===== src/rtl/udc_pkg.sv =====
`default_nettype none
// ============================================================================
//  Module      : udc_pkg
//  Description : Shared constants, mode encodings and parameter legality
//                helper for the parametrised up/down counter.
//  Revision    : 1.0 - initial release
// ============================================================================
package udc_pkg;

    localparam int WIDTH_MAX = 32;

    localparam logic WRAP     = 1'b0;
    localparam logic SATURATE = 1'b1;

    // Returns MAX_VAL limited to the largest value WIDTH bits can hold;
    // a result different from max_val means the parameter pair is illegal.
    function automatic longint unsigned clamp_max(input int width,
                                                  input longint unsigned max_val);
        longint unsigned lim;
        lim = (64'd1 << width) - 64'd1;
        return (max_val > lim) ? lim : max_val;
    endfunction

endpackage
`default_nettype wire


===== src/rtl/udc_next_val.sv =====
`default_nettype none
// ============================================================================
//  Module      : udc_next_val
//  Description : Combinational next-count calculation for one count step,
//                with wrap/saturate handling at 0 and MAX_VAL.
//  Revision    : 1.0 - initial release
// ============================================================================
module udc_next_val
    import udc_pkg::*;
#(
    parameter int              WIDTH   = 8,
    parameter longint unsigned MAX_VAL = (64'd1 << WIDTH) - 64'd1
) (
    input  logic [WIDTH-1:0] count,
    input  logic             up_down,
    input  logic             sat,
    output logic [WIDTH-1:0] next_count,
    output logic             wrap_evt
);

    // One extra bit keeps MAX_VAL = 2**WIDTH-1 compare and increment exact.
    localparam logic [WIDTH:0] c_max = MAX_VAL[WIDTH:0];

    logic [WIDTH:0] w_cnt_ext;
    logic [WIDTH:0] w_step;

    always_comb begin
        w_cnt_ext  = {1'b0, count};
        w_step     = w_cnt_ext;
        next_count = count;
        wrap_evt   = 1'b0;
        if (up_down) begin
            if (w_cnt_ext < c_max) begin
                w_step     = w_cnt_ext + 1'b1;
                next_count = w_step[WIDTH-1:0];
            end else if (sat == WRAP) begin
                next_count = '0;
                wrap_evt   = 1'b1;
            end
        end else begin
            if (w_cnt_ext != '0) begin
                w_step     = w_cnt_ext - 1'b1;
                next_count = w_step[WIDTH-1:0];
            end else if (sat == WRAP) begin
                next_count = c_max[WIDTH-1:0];
                wrap_evt   = 1'b1;
            end
        end
    end

endmodule
`default_nettype wire


===== src/rtl/updown_counter_param.sv =====
`default_nettype none
// ============================================================================
//  Module      : updown_counter_param
//  Description : Parametrised up/down counter with load, enable, per-cycle
//                wrap/saturate mode and terminal-count flags. Optional sticky
//                overflow/underflow flags via UDC_STICKY_FLAGS_EN.
//  Revision    : 1.0 - initial release
// ============================================================================
module updown_counter_param
    import udc_pkg::*;
#(
    parameter int              WIDTH   = 8,
    parameter longint unsigned MAX_VAL = (64'd1 << WIDTH) - 64'd1
) (
    input  logic             clk,
    input  logic             rst,
    input  logic             en,
    input  logic             up_down,
    input  logic             sat,
    input  logic             load,
    input  logic [WIDTH-1:0] load_val,
    output logic [WIDTH-1:0] count,
    output logic             at_max,
    output logic             at_min,
    output logic             wrap
`ifdef UDC_STICKY_FLAGS_EN
    ,
    input  logic             clr_flags,
    output logic             ovf,
    output logic             unf
`endif
);

    localparam logic [WIDTH:0] c_max = MAX_VAL[WIDTH:0];

    if (WIDTH < 2 || WIDTH > WIDTH_MAX || MAX_VAL < 64'd1 ||
        clamp_max(WIDTH, MAX_VAL) != MAX_VAL) begin : g_param_check
        $error("updown_counter_param: illegal WIDTH/MAX_VAL combination");
    end

    logic [WIDTH-1:0] r_count;
    logic             r_wrap;
    logic [WIDTH-1:0] w_next_count;
    logic             w_wrap_evt;
    logic [WIDTH-1:0] w_load_clamped;

    udc_next_val #(
        .WIDTH   (WIDTH),
        .MAX_VAL (MAX_VAL)
    ) u_next_val (
        .count      (r_count),
        .up_down    (up_down),
        .sat        (sat),
        .next_count (w_next_count),
        .wrap_evt   (w_wrap_evt)
    );

    assign w_load_clamped = ({1'b0, load_val} > c_max) ? c_max[WIDTH-1:0] : load_val;

    always_ff @(posedge clk) begin
        if (rst) begin
            r_count <= '0;
            r_wrap  <= 1'b0;
        end else if (load) begin
            r_count <= w_load_clamped;
            r_wrap  <= 1'b0;
        end else if (en) begin
            r_count <= w_next_count;
            r_wrap  <= w_wrap_evt;
        end else begin
            r_wrap  <= 1'b0;
        end
    end

    assign count  = r_count;
    assign wrap   = r_wrap;
    assign at_max = (r_count == c_max[WIDTH-1:0]);
    assign at_min = (r_count == '0);

`ifdef UDC_STICKY_FLAGS_EN
    logic r_ovf;
    logic r_unf;
    logic w_up_limit;
    logic w_dn_limit;

    // Limit events cover both the wrap and the saturate-hold cases.
    assign w_up_limit = en && !load &&  up_down && at_max;
    assign w_dn_limit = en && !load && !up_down && at_min;

    always_ff @(posedge clk) begin
        if (rst) begin
            r_ovf <= 1'b0;
            r_unf <= 1'b0;
        end else begin
            if (w_up_limit)     r_ovf <= 1'b1;
            else if (clr_flags) r_ovf <= 1'b0;
            if (w_dn_limit)     r_unf <= 1'b1;
            else if (clr_flags) r_unf <= 1'b0;
        end
    end

    assign ovf = r_ovf;
    assign unf = r_unf;
`endif

endmodule
`default_nettype wire

===== config.mk =====
export PLATFORM = ihp-sg13g2
export DESIGN_NAME = updown_counter_param
export DESIGN_NICKNAME = d
export VERILOG_FILES = /design/src/rtl/udc_pkg.sv /design/src/rtl/udc_next_val.sv /design/src/rtl/updown_counter_param.sv
export SDC_FILE = /design/constraint.sdc
export NUM_CORES = 1
export LEC_CHECK = 0
export ABC_CLOCK_PERIOD_IN_PS = 1270
export BUFFER_PORTS_ARGS = -buffer_cell sg13g2_buf_2
export CAP_MARGIN = 10
export CORE_AREA = 20 20 83 86
export CTS_CLUSTER_SIZE = 7
export DETAILED_ROUTE_END_ITERATION = 12
export DIE_AREA = 0 0 103 106
export GPL_TIMING_DRIVEN = 1
export HOLD_SLACK_MARGIN = 0.12
export PLACE_DENSITY = 0.65
export SLEW_MARGIN = 20
export SYNTH_ARGS = -nofsm -noshare
export SYNTH_HDL_FRONTEND = slang
export SYNTH_SLANG_ARGS = --single-unit

===== constraint.sdc =====
create_clock -name clk -period 1.27 [get_ports clk]
set_input_delay 0.1905 -clock clk [delete_from_list [all_inputs] [get_ports clk]]
set_output_delay 0.1905 -clock clk [all_outputs]
set_load 0.05 [all_outputs]

==> metrics, run 1 <==
outcome=finished clean; Clock transition at path regs=0.06 ns; Max VDD drop=2.345 mV; CTS tree=built; ys flop type=dfrbpq_1; core region area=3774 um^2; die width=103 um; Num Clock Sinks=9; Via Count=836; Worst Path Required=1.30 ns; post-DR vias/cell=5.687; MaxCap Viol Count=0; Register Area=455.4 um^2; sw power=214.4 uW; Final TNS setup=0 ns; max-fanout violation count=0; Final Hold Fails=0; Seq/Total Area, Yosys=27.46%; Yosys reg bits=9; Pleak=122.3 nW; post-DP HPWL=2.724 mm; largest net degree at the start of global routing=9; initial antenna violation count=0; Starting DRT DRC Count=50; clock group share of total power=15.0%; final core occ=49.23%; pwr dens=410.0 nW/um^2; Routed WL per cell=23.22 um; Ant. Diodes=0; Hold Crit Class=in2reg; Comb power frac=27.9%; actual slew at the worst max-slew pin=0.1866 ns; critical path type=reg2reg; final RePlAce weighted congestion=0.4919; Min Clock Period, post-route=1.162 ns; later-pin clock latency in the skew report=0.16 ns; Post-DRT Antenna Nets=0; height of the die=106 um; first-pass GRT wire length=5.608 mm; DP Cell Count=141; Initial Util=42.55%; clock buffer depth=2; fin nets=162; final number of setup-violating endpoints=0; Synth cell types=27; Tcrit/Tclk final=91.48%; total gr overflow=0; clock buffer count from CTS=3; P&R area growth vs syn=15.71%; n_taps=0; cell count after synthesis=105; syn avg cell area=15.29 um^2; Layout Skew=0.003532 ns; num rows=16; Post-Layout Cell Count=147; Final Max Tran Viols=0; GRT Total Usage=4.682%; share of layout cells above drive strength 1=34.69%; Port Buffers=24; DRT Wirelength=3.414 mm; internal power=547.2 uW; area of the multi-input gates=912.6 um^2; H-tree depth=1; Crit Path Max Fanout=8; Worst slew margin=92.56%; io pins=25; CTS Root Cell=buf_2; vias in the first global route=888; hold_buf cts=0; die area=10920 um^2; crit start category=flip-flop; switching share of power=28.15%; worst path arrival time=1.19 ns; DR pass1 iterations=4; fmax=860.7 MHz; YS warnings=1; Mapped Area=1606 um^2; unrepaired setup endpoints after global routing=no; Seq pwr share=57.1%; critical path endpoint category=flip-flop; Remaining DRCs=0; Tot Pwr=761.8 uW; fillers=253
-- power groups by stage --
stage               sequential (mW)  combinational [mW]  clock, mW
floorplan                     0.467               0.150          0
global placement              0.439               0.205          0
detailed placement            0.441               0.209          0
CTS                           0.434               0.210      0.123
global route                  0.438               0.233      0.135
finish                        0.435               0.212      0.114
-- layer usage --
metal   vias to the layer above  GRT usage (%)  wire, um  share of wire (%)
Metal5                        -              0         0                  0
Metal4                        0              0       140                4.1
Metal3                       22          6.978      1489                 44
Metal2                      354          12.60      1784                 52
Metal1                      460              -         -                  -
-- path summary, 6_finish.rpt --
check	startpoint	end	slack, ns	cells after the start
setup / recovery	count[1]	count[2]	0.11	6
hold / removal	sat	wrap	0.15	2
setup reg to reg	count[1]	count[2]	0.11	6
hold reg to reg	count[0]	count[0]	0.39	2
-- cell families (layout without fill, tap and decap cells) --
group | count (synthesis) | in the layout | synth area share (%)
and+or+nand+nor | 48 | 48 | 34.58
other | 1 | 9 | 0.4520
DFF | 9 | 9 | 27.46
muxes | 6 | 6 | 6.893
buffers and inverters | 17 | 51 | 15.26
xor gates and xnor gates | 4 | 4 | 3.616
AOI/OAI and AO/OA | 20 | 20 | 11.74
-- cells in the final DEF, fill, tap and decap left out --
cell | netlist | routed
a21oi_1 | 5 | 5
a22oi_1 | 4 | 4
and2_1 | 9 | 9
and3_1 | 1 | 1
and4_1 | 1 | 1
and4_2 | 2 | 2
buf_1 | 0 | 13
buf_2 | 0 | 28
buf_8 | 4 | 1
dfrbpq_1 | 9 | 1
dfrbpq_2 | 0 | 8
inv_1 | 6 | 7
inv_2 | 2 | 2
mux2_1 | 5 | 5
mux2_2 | 1 | 1
nand2_1 | 2 | 2
nand2b_1 | 2 | 2
nand4_1 | 1 | 1
nor2_1 | 7 | 7
nor2_2 | 1 | 1
nor3_1 | 7 | 7
nor4_1 | 7 | 7
nor4_2 | 7 | 7
o21ai_1 | 11 | 11
or4_2 | 1 | 1
tiehi | 1 | 9
xor2_1 | 4 | 4
-- worst max-delay path, stage by stage, from the launching register on --
cell and delay (ns):
dfrbpq_2 0.24, and4_2 0.21, a22oi_1 0.10, nor2_2 0.09, buf_8 0.09, mux2_1 0.16, nor4_2 0.13
-- synthesized netlist by cell type (2+ instances only) --
cell       n  area share, %
o21ai_1   11            6.2
and2_1     9            5.1
dfrbpq_1   9             27
nor2_1     7            3.2
nor3_1     7            4.0
nor4_1     7            4.7
nor4_2     7            9.5
inv_1      6            2.0
a21oi_1    5            2.8
mux2_1     5            5.7
a22oi_1    4            2.7
buf_8      4            5.9
xor2_1     4            3.6
buf_4      3            2.7
and4_2     2            2.0
inv_2      2           0.90
nand2_1    2           0.90
nand2b_1   2            1.1
-- through the flow --
step / area (um^2) / hold slack (ns) / worst slack [ns]
after floorplan: 1678 / 0.2515 / -0.007368
after global placement: 1793 / 0.3263 / 0.09685
after CTS: 1825 / 0.1370 / 0.06447
after detailed placement: 1793 / 0.3245 / 0.04616
after global routing: 1858 / 0.1385 / 0.007779
final: 1858 / 0.1486 / 0.1082
-- sequential cells by signal, indices dropped and copies added, names as in the netlist --
register,count
wrap,1
count,8
-- area by class of cell --
type	instances	share of cell area (%)
tie	9	3.516
timing repair buffer	39	18.55
clock inverter	1	0.2930
clock buffer	3	1.465
sequential	9	24.51
multi-input combinational	78	49.12
inverter	8	2.539
-- what timing repair did --
item / 4_1_cts / 5_1_grt
gates resized for setup: 0 / 1
setup buffers: 0 / 2
setup endpoints to repair: 0 / 5
Note: power is estimated with default switching activity, not from simulation.
==> inputs of run 2 (changes only) <==
Settings changed: PLACE_DENSITY 0.65 to 0.69.
==> metrics, run 2 (synthesized netlist as in run 1, its figures left out) <==
outcome=finished clean; P&R area growth vs syn=15.93%; vias in the first global route=825; r2r setup slk=0.08 ns; Metal3 routed WL=1.430 mm; clock buffer depth=2; crit start category=flip-flop; die width=103 um; worst path arrival time=1.23 ns; max-fanout violation count=0; share of layout cells above drive strength 1=35.14%; Worst Path Required=1.31 ns; Max stage delay on crit path=0.24 ns; Comb power frac=28.0%; commonest non-fill, non-tap cell in the layout=buf_2; Tot Pwr=766.6 uW; most frequent CP cell=nor4_2; Min Clock Period, post-route=1.194 ns; later-pin clock latency in the skew report=0.16 ns; final number of setup-violating endpoints=0; hold_buf cts=0; largest net degree at the start of global routing=9; worst path cell trace=nor4_2, a22oi_1, nor2_2, buf_2, mux2_1, nor4_2; worst r2r src=count[5]; Starting DRT DRC Count=42; first-pass GRT wire length=5.198 mm; Pleak=122.8 nW; MaxCap Viol Count=0; actual slew at the worst max-slew pin=0.1870 ns; GRT Total Usage=4.373%; critical path endpoint category=flip-flop; total gr overflow=0; height of the die=106 um; WL Metal4=67 um; internal power=546.6 uW; Ant. Diodes=0; CTS Root Cell=buf_2; Tcrit/Tclk final=93.98%; Worst slew margin=92.54%; switching share of power=28.68%; WL Metal2=1.872 mm; Max VDD drop=2.110 mV; Final Max Tran Viols=0; H-tree depth=1; clock buffer count from CTS=3; RR Endpoint=count[6]; hold depth=2; Hold Crit Class=in2reg; final core occ=49.33%; DRT Wirelength=3.370 mm; Via Count=839; io pins=25; Worst R2R Path Depth=6; CP max stage cell=dfrbpq_2; Routed WL per cell=22.77 um; Seq pwr share=56.6%; DR pass1 iterations=4; Remaining DRCs=0; max FFs per register=8; Final Hold Fails=0; fmax=837.8 MHz; core region area=3774 um^2; Initial Util=42.55%; pwr dens=411.8 nW/um^2; die area=10920 um^2; sw power=219.9 uW; post-DR vias/cell=5.669; final RePlAce weighted congestion=0.4966; Crit Path Max Fanout=8; Hold Path End=wrap; post-DP HPWL=2.739 mm; Clock transition at path regs=0.06 ns; Port Buffers=24; Post-DRT Antenna Nets=0; Layout Skew=0.005032 ns; n_taps=0; num rows=16; unrepaired setup endpoints after global routing=no; clock group share of total power=15.4%; Num Clock Sinks=9; CTS tree=built; worst min-delay path startpoint=sat; fin nets=163; initial antenna violation count=0; commonest non-fill, non-tap cells in the layout=buf_2, buf_1, o21ai_1, and2_1, tiehi; critical path type=reg2reg
[run 2: metal layers]
layer	GRT usage, %	vias to the layer above	share of wire (%)
Metal1	-	465	-
Metal2	11.59	358	56
Metal3	6.649	16	42
Metal4	0	0	2.0
Metal5	0	-	0
[run 2: power groups by stage]
stage	sequential, mW	combinational (mW)	clock (mW)
floorplan	0.467	0.150	0
global placement	0.438	0.205	0
detailed placement	0.440	0.211	0
CTS	0.433	0.211	0.123
global route	0.436	0.234	0.133
finish	0.434	0.215	0.118
[run 2: worst max path at each step]
stage                     startpoint        to  cells after the start
after floorplan             count[2]  count[5]                      6
after global placement       up_down  count[5]                      6
after detailed placement     up_down  count[2]                      6
after CTS                   count[5]  count[2]                      5
after global routing        count[3]  count[6]                      6
final                       count[5]  count[6]                      6
[run 2: what timing repair did]
action                     4_1_cts  5_1_grt
resized for setup                0        1
hold endpoints to repair         0        0
setup buffers                    0        3
setup endpoints to repair        0        2
[run 2: area by class of cell]
type                    count  area [um^2]
multi-input cells          78        923.5
clock inverters             1        5.443
repair buffers             40        337.5
flip-flops and latches      9        455.4
fillers                   248         1912
tie cells                   9        65.32
clock buffers               3        27.22
inverters                   8        47.17
[run 2: worst max-delay path: cells and delay by family (launching register included)]
family / cells / cell delay, ns
AOI/OAI and AO/OA: 1 / 0.13
buffers and inverters: 1 / 0.12
DFF: 1 / 0.24
muxes: 1 / 0.17
and+or+nand+nor: 3 / 0.41
[run 2: metrics by stage]
| stage | hold slack, ns | setup WS, ns | setup TNS, ns | instances | instance area (um^2) |
|---|---|---|---|---|---|
| 6_report | 0.1564 | 0.07646 | 0 | 148 | 1862 |
| 5_1_grt | 0.1389 | 0.01124 | 0 | 148 | 1862 |
| 4_1_cts | 0.1459 | 0.05322 | 0 | 145 | 1825 |
| 3_5_place_dp | 0.3291 | 0.02943 | 0 | 141 | 1793 |
| 3_3_place_gp | 0.3262 | 0.1018 | 0 | 141 | 1793 |
| 2_1_floorplan | 0.2515 | -0.007368 | -0.03555 | 113 | 1678 |
==> inputs of run 3 (changes only) <==
Settings changed: ABC_CLOCK_PERIOD_IN_PS 1270 to 1030.
Clock period 1.27 ns to 1.03 ns, I/O delays scaled along.
==> metrics, run 3 (synthesized netlist as in run 1, its figures left out) <==
outcome=finished, violations left; failing checks=negative setup slack; CTS Root Cell=buf_2; critical path endpoint category=flip-flop; final RePlAce weighted congestion=0.4923; share of layout cells above drive strength 1=36.42%; worst path arrival time=1.23 ns; fin nets=188; first-pass GRT wire length=6.393 mm; Final Hold Fails=0; Clock transition at path regs=0.07 ns; Hold Crit Class=in2reg; Via Count=990; DR pass1 iterations=4; unrepaired setup endpoints after global routing=yes; clock buffer count from CTS=3; Crit Path Max Fanout=4; max-fanout violation count=0; commonest non-fill, non-tap cell in the layout=buf_2; Worst Path Required=1.07 ns; CTS tree=built; minimum hold slack=0.1684 ns; P&R area growth vs syn=36.95%; Tot Pwr=1.033 mW; Final Max Tran Viols=0; commonest non-fill, non-tap cells in the layout=buf_2, buf_1, o21ai_1, nor4_2, tiehi; Remaining DRCs=0; largest net degree at the start of global routing=9; final core occ=58.27%; Port Buffers=24; vias in the first global route=1001; initial antenna violation count=0; fmax=842.2 MHz; Worst slew margin=92.15%; die area=10920 um^2; actual slew at the worst max-slew pin=0.1969 ns; height of the die=106 um; max FFs per register=8; pwr dens=469.9 nW/um^2; critical path type=reg2reg; Routed WL per cell=23.65 um; Max VDD drop=2.643 mV; Num Clock Sinks=9; die width=103 um; DRT Wirelength=4.092 mm; Post-DRT Antenna Nets=0; Layout Skew=0.002132 ns; core region area=3774 um^2; Initial Util=42.55%; Pleak=110.7 nW; fillers=223; total gr overflow=0; crit start category=flip-flop; MaxCap Viol Count=0; H-tree depth=1; GRT Total Usage=5.414%; final number of setup-violating endpoints=11; n_taps=0; io pins=25; clock buffer depth=2; post-DR vias/cell=5.723; Starting DRT DRC Count=98; Tcrit/Tclk final=115.3%; Min Clock Period, post-route=1.187 ns; num rows=16; later-pin clock latency in the skew report=0.17 ns; Ant. Diodes=0; post-route setup slack=-0.1574 ns; post-DP HPWL=3.199 mm
-- run 3: cell types whose count changed in the layout (fill, tap and decap cells not counted), sizes merged --
cell         previous run  this run
buf                    43        67
dlygate4sd3             0         1
-- run 3: path summary, 6_finish.rpt --
check               from  cells after the start  endpoint  slack [ns]
max reg2reg     count[1]                      7  count[2]       -0.16
min          load_val[0]                      3  count[0]        0.17
max             count[1]                      7  count[2]       -0.16
min reg2reg     count[0]                      3  count[0]        0.49
-- run 3: what timing repair did --
action,in CTS,in global routing
gates resized for setup,16,3
hold endpoints to repair,1,0
hold buffers,1,0
endpoints found under the setup margin,10,11
setup buffers,3,1
cloned,0,0
pin swaps,8,4
-- run 3: report_power, final --
part | switching [mW] | internal [mW] | total (mW)
combinational | 0.192 | 0.159 | 0.351
sequential | 0.0196 | 0.508 | 0.527
clock | 0.0935 | 0.0612 | 0.155
-- run 3: layout make-up --
| class | count | area (um^2) | area share [%] |
|---|---|---|---|
| Sequential cell | 9 | 455.4 | 20.71 |
| Clock inverter | 1 | 5.443 | 0.2475 |
| Multi-Input combinational cell | 78 | 947.1 | 43.07 |
| Tie cell | 9 | 65.32 | 2.970 |
| Timing Repair Buffer | 65 | 651.4 | 29.62 |
| Clock buffer | 3 | 27.22 | 1.238 |
| Inverter | 8 | 47.17 | 2.145 |
-- run 3: metal layers --
layer   wire length [um]  GRT usage [%]  up-vias
Metal5                 0              0        -
Metal4               287         0.7816        0
Metal3              1620          7.472       39
Metal2              2183          14.62      441
Metal1                 -              -      510
-- run 3: critical path, stage by stage, from the launching register on --
cell and delay [ns]:
dfrbpq_2 0.22, buf_2 0.09, nor4_2 0.11, a22oi_1 0.12, nor2_2 0.12, buf_2 0.12
mux2_1 0.17, nor4_2 0.11
-- run 3: per-stage QoR --
stage	worst slack [ns]	std cells	cell area, um^2	TNS (ns)
after CTS	-0.1410	172	2177	-0.8610
after floorplan	-0.2446	113	1678	-1.542
after detailed placement	-0.1461	165	1976	-0.6631
after global placement	-0.07816	165	1976	-0.2528
after global routing	-0.2184	173	2199	-1.724
final	-0.1574	173	2199	-1.126
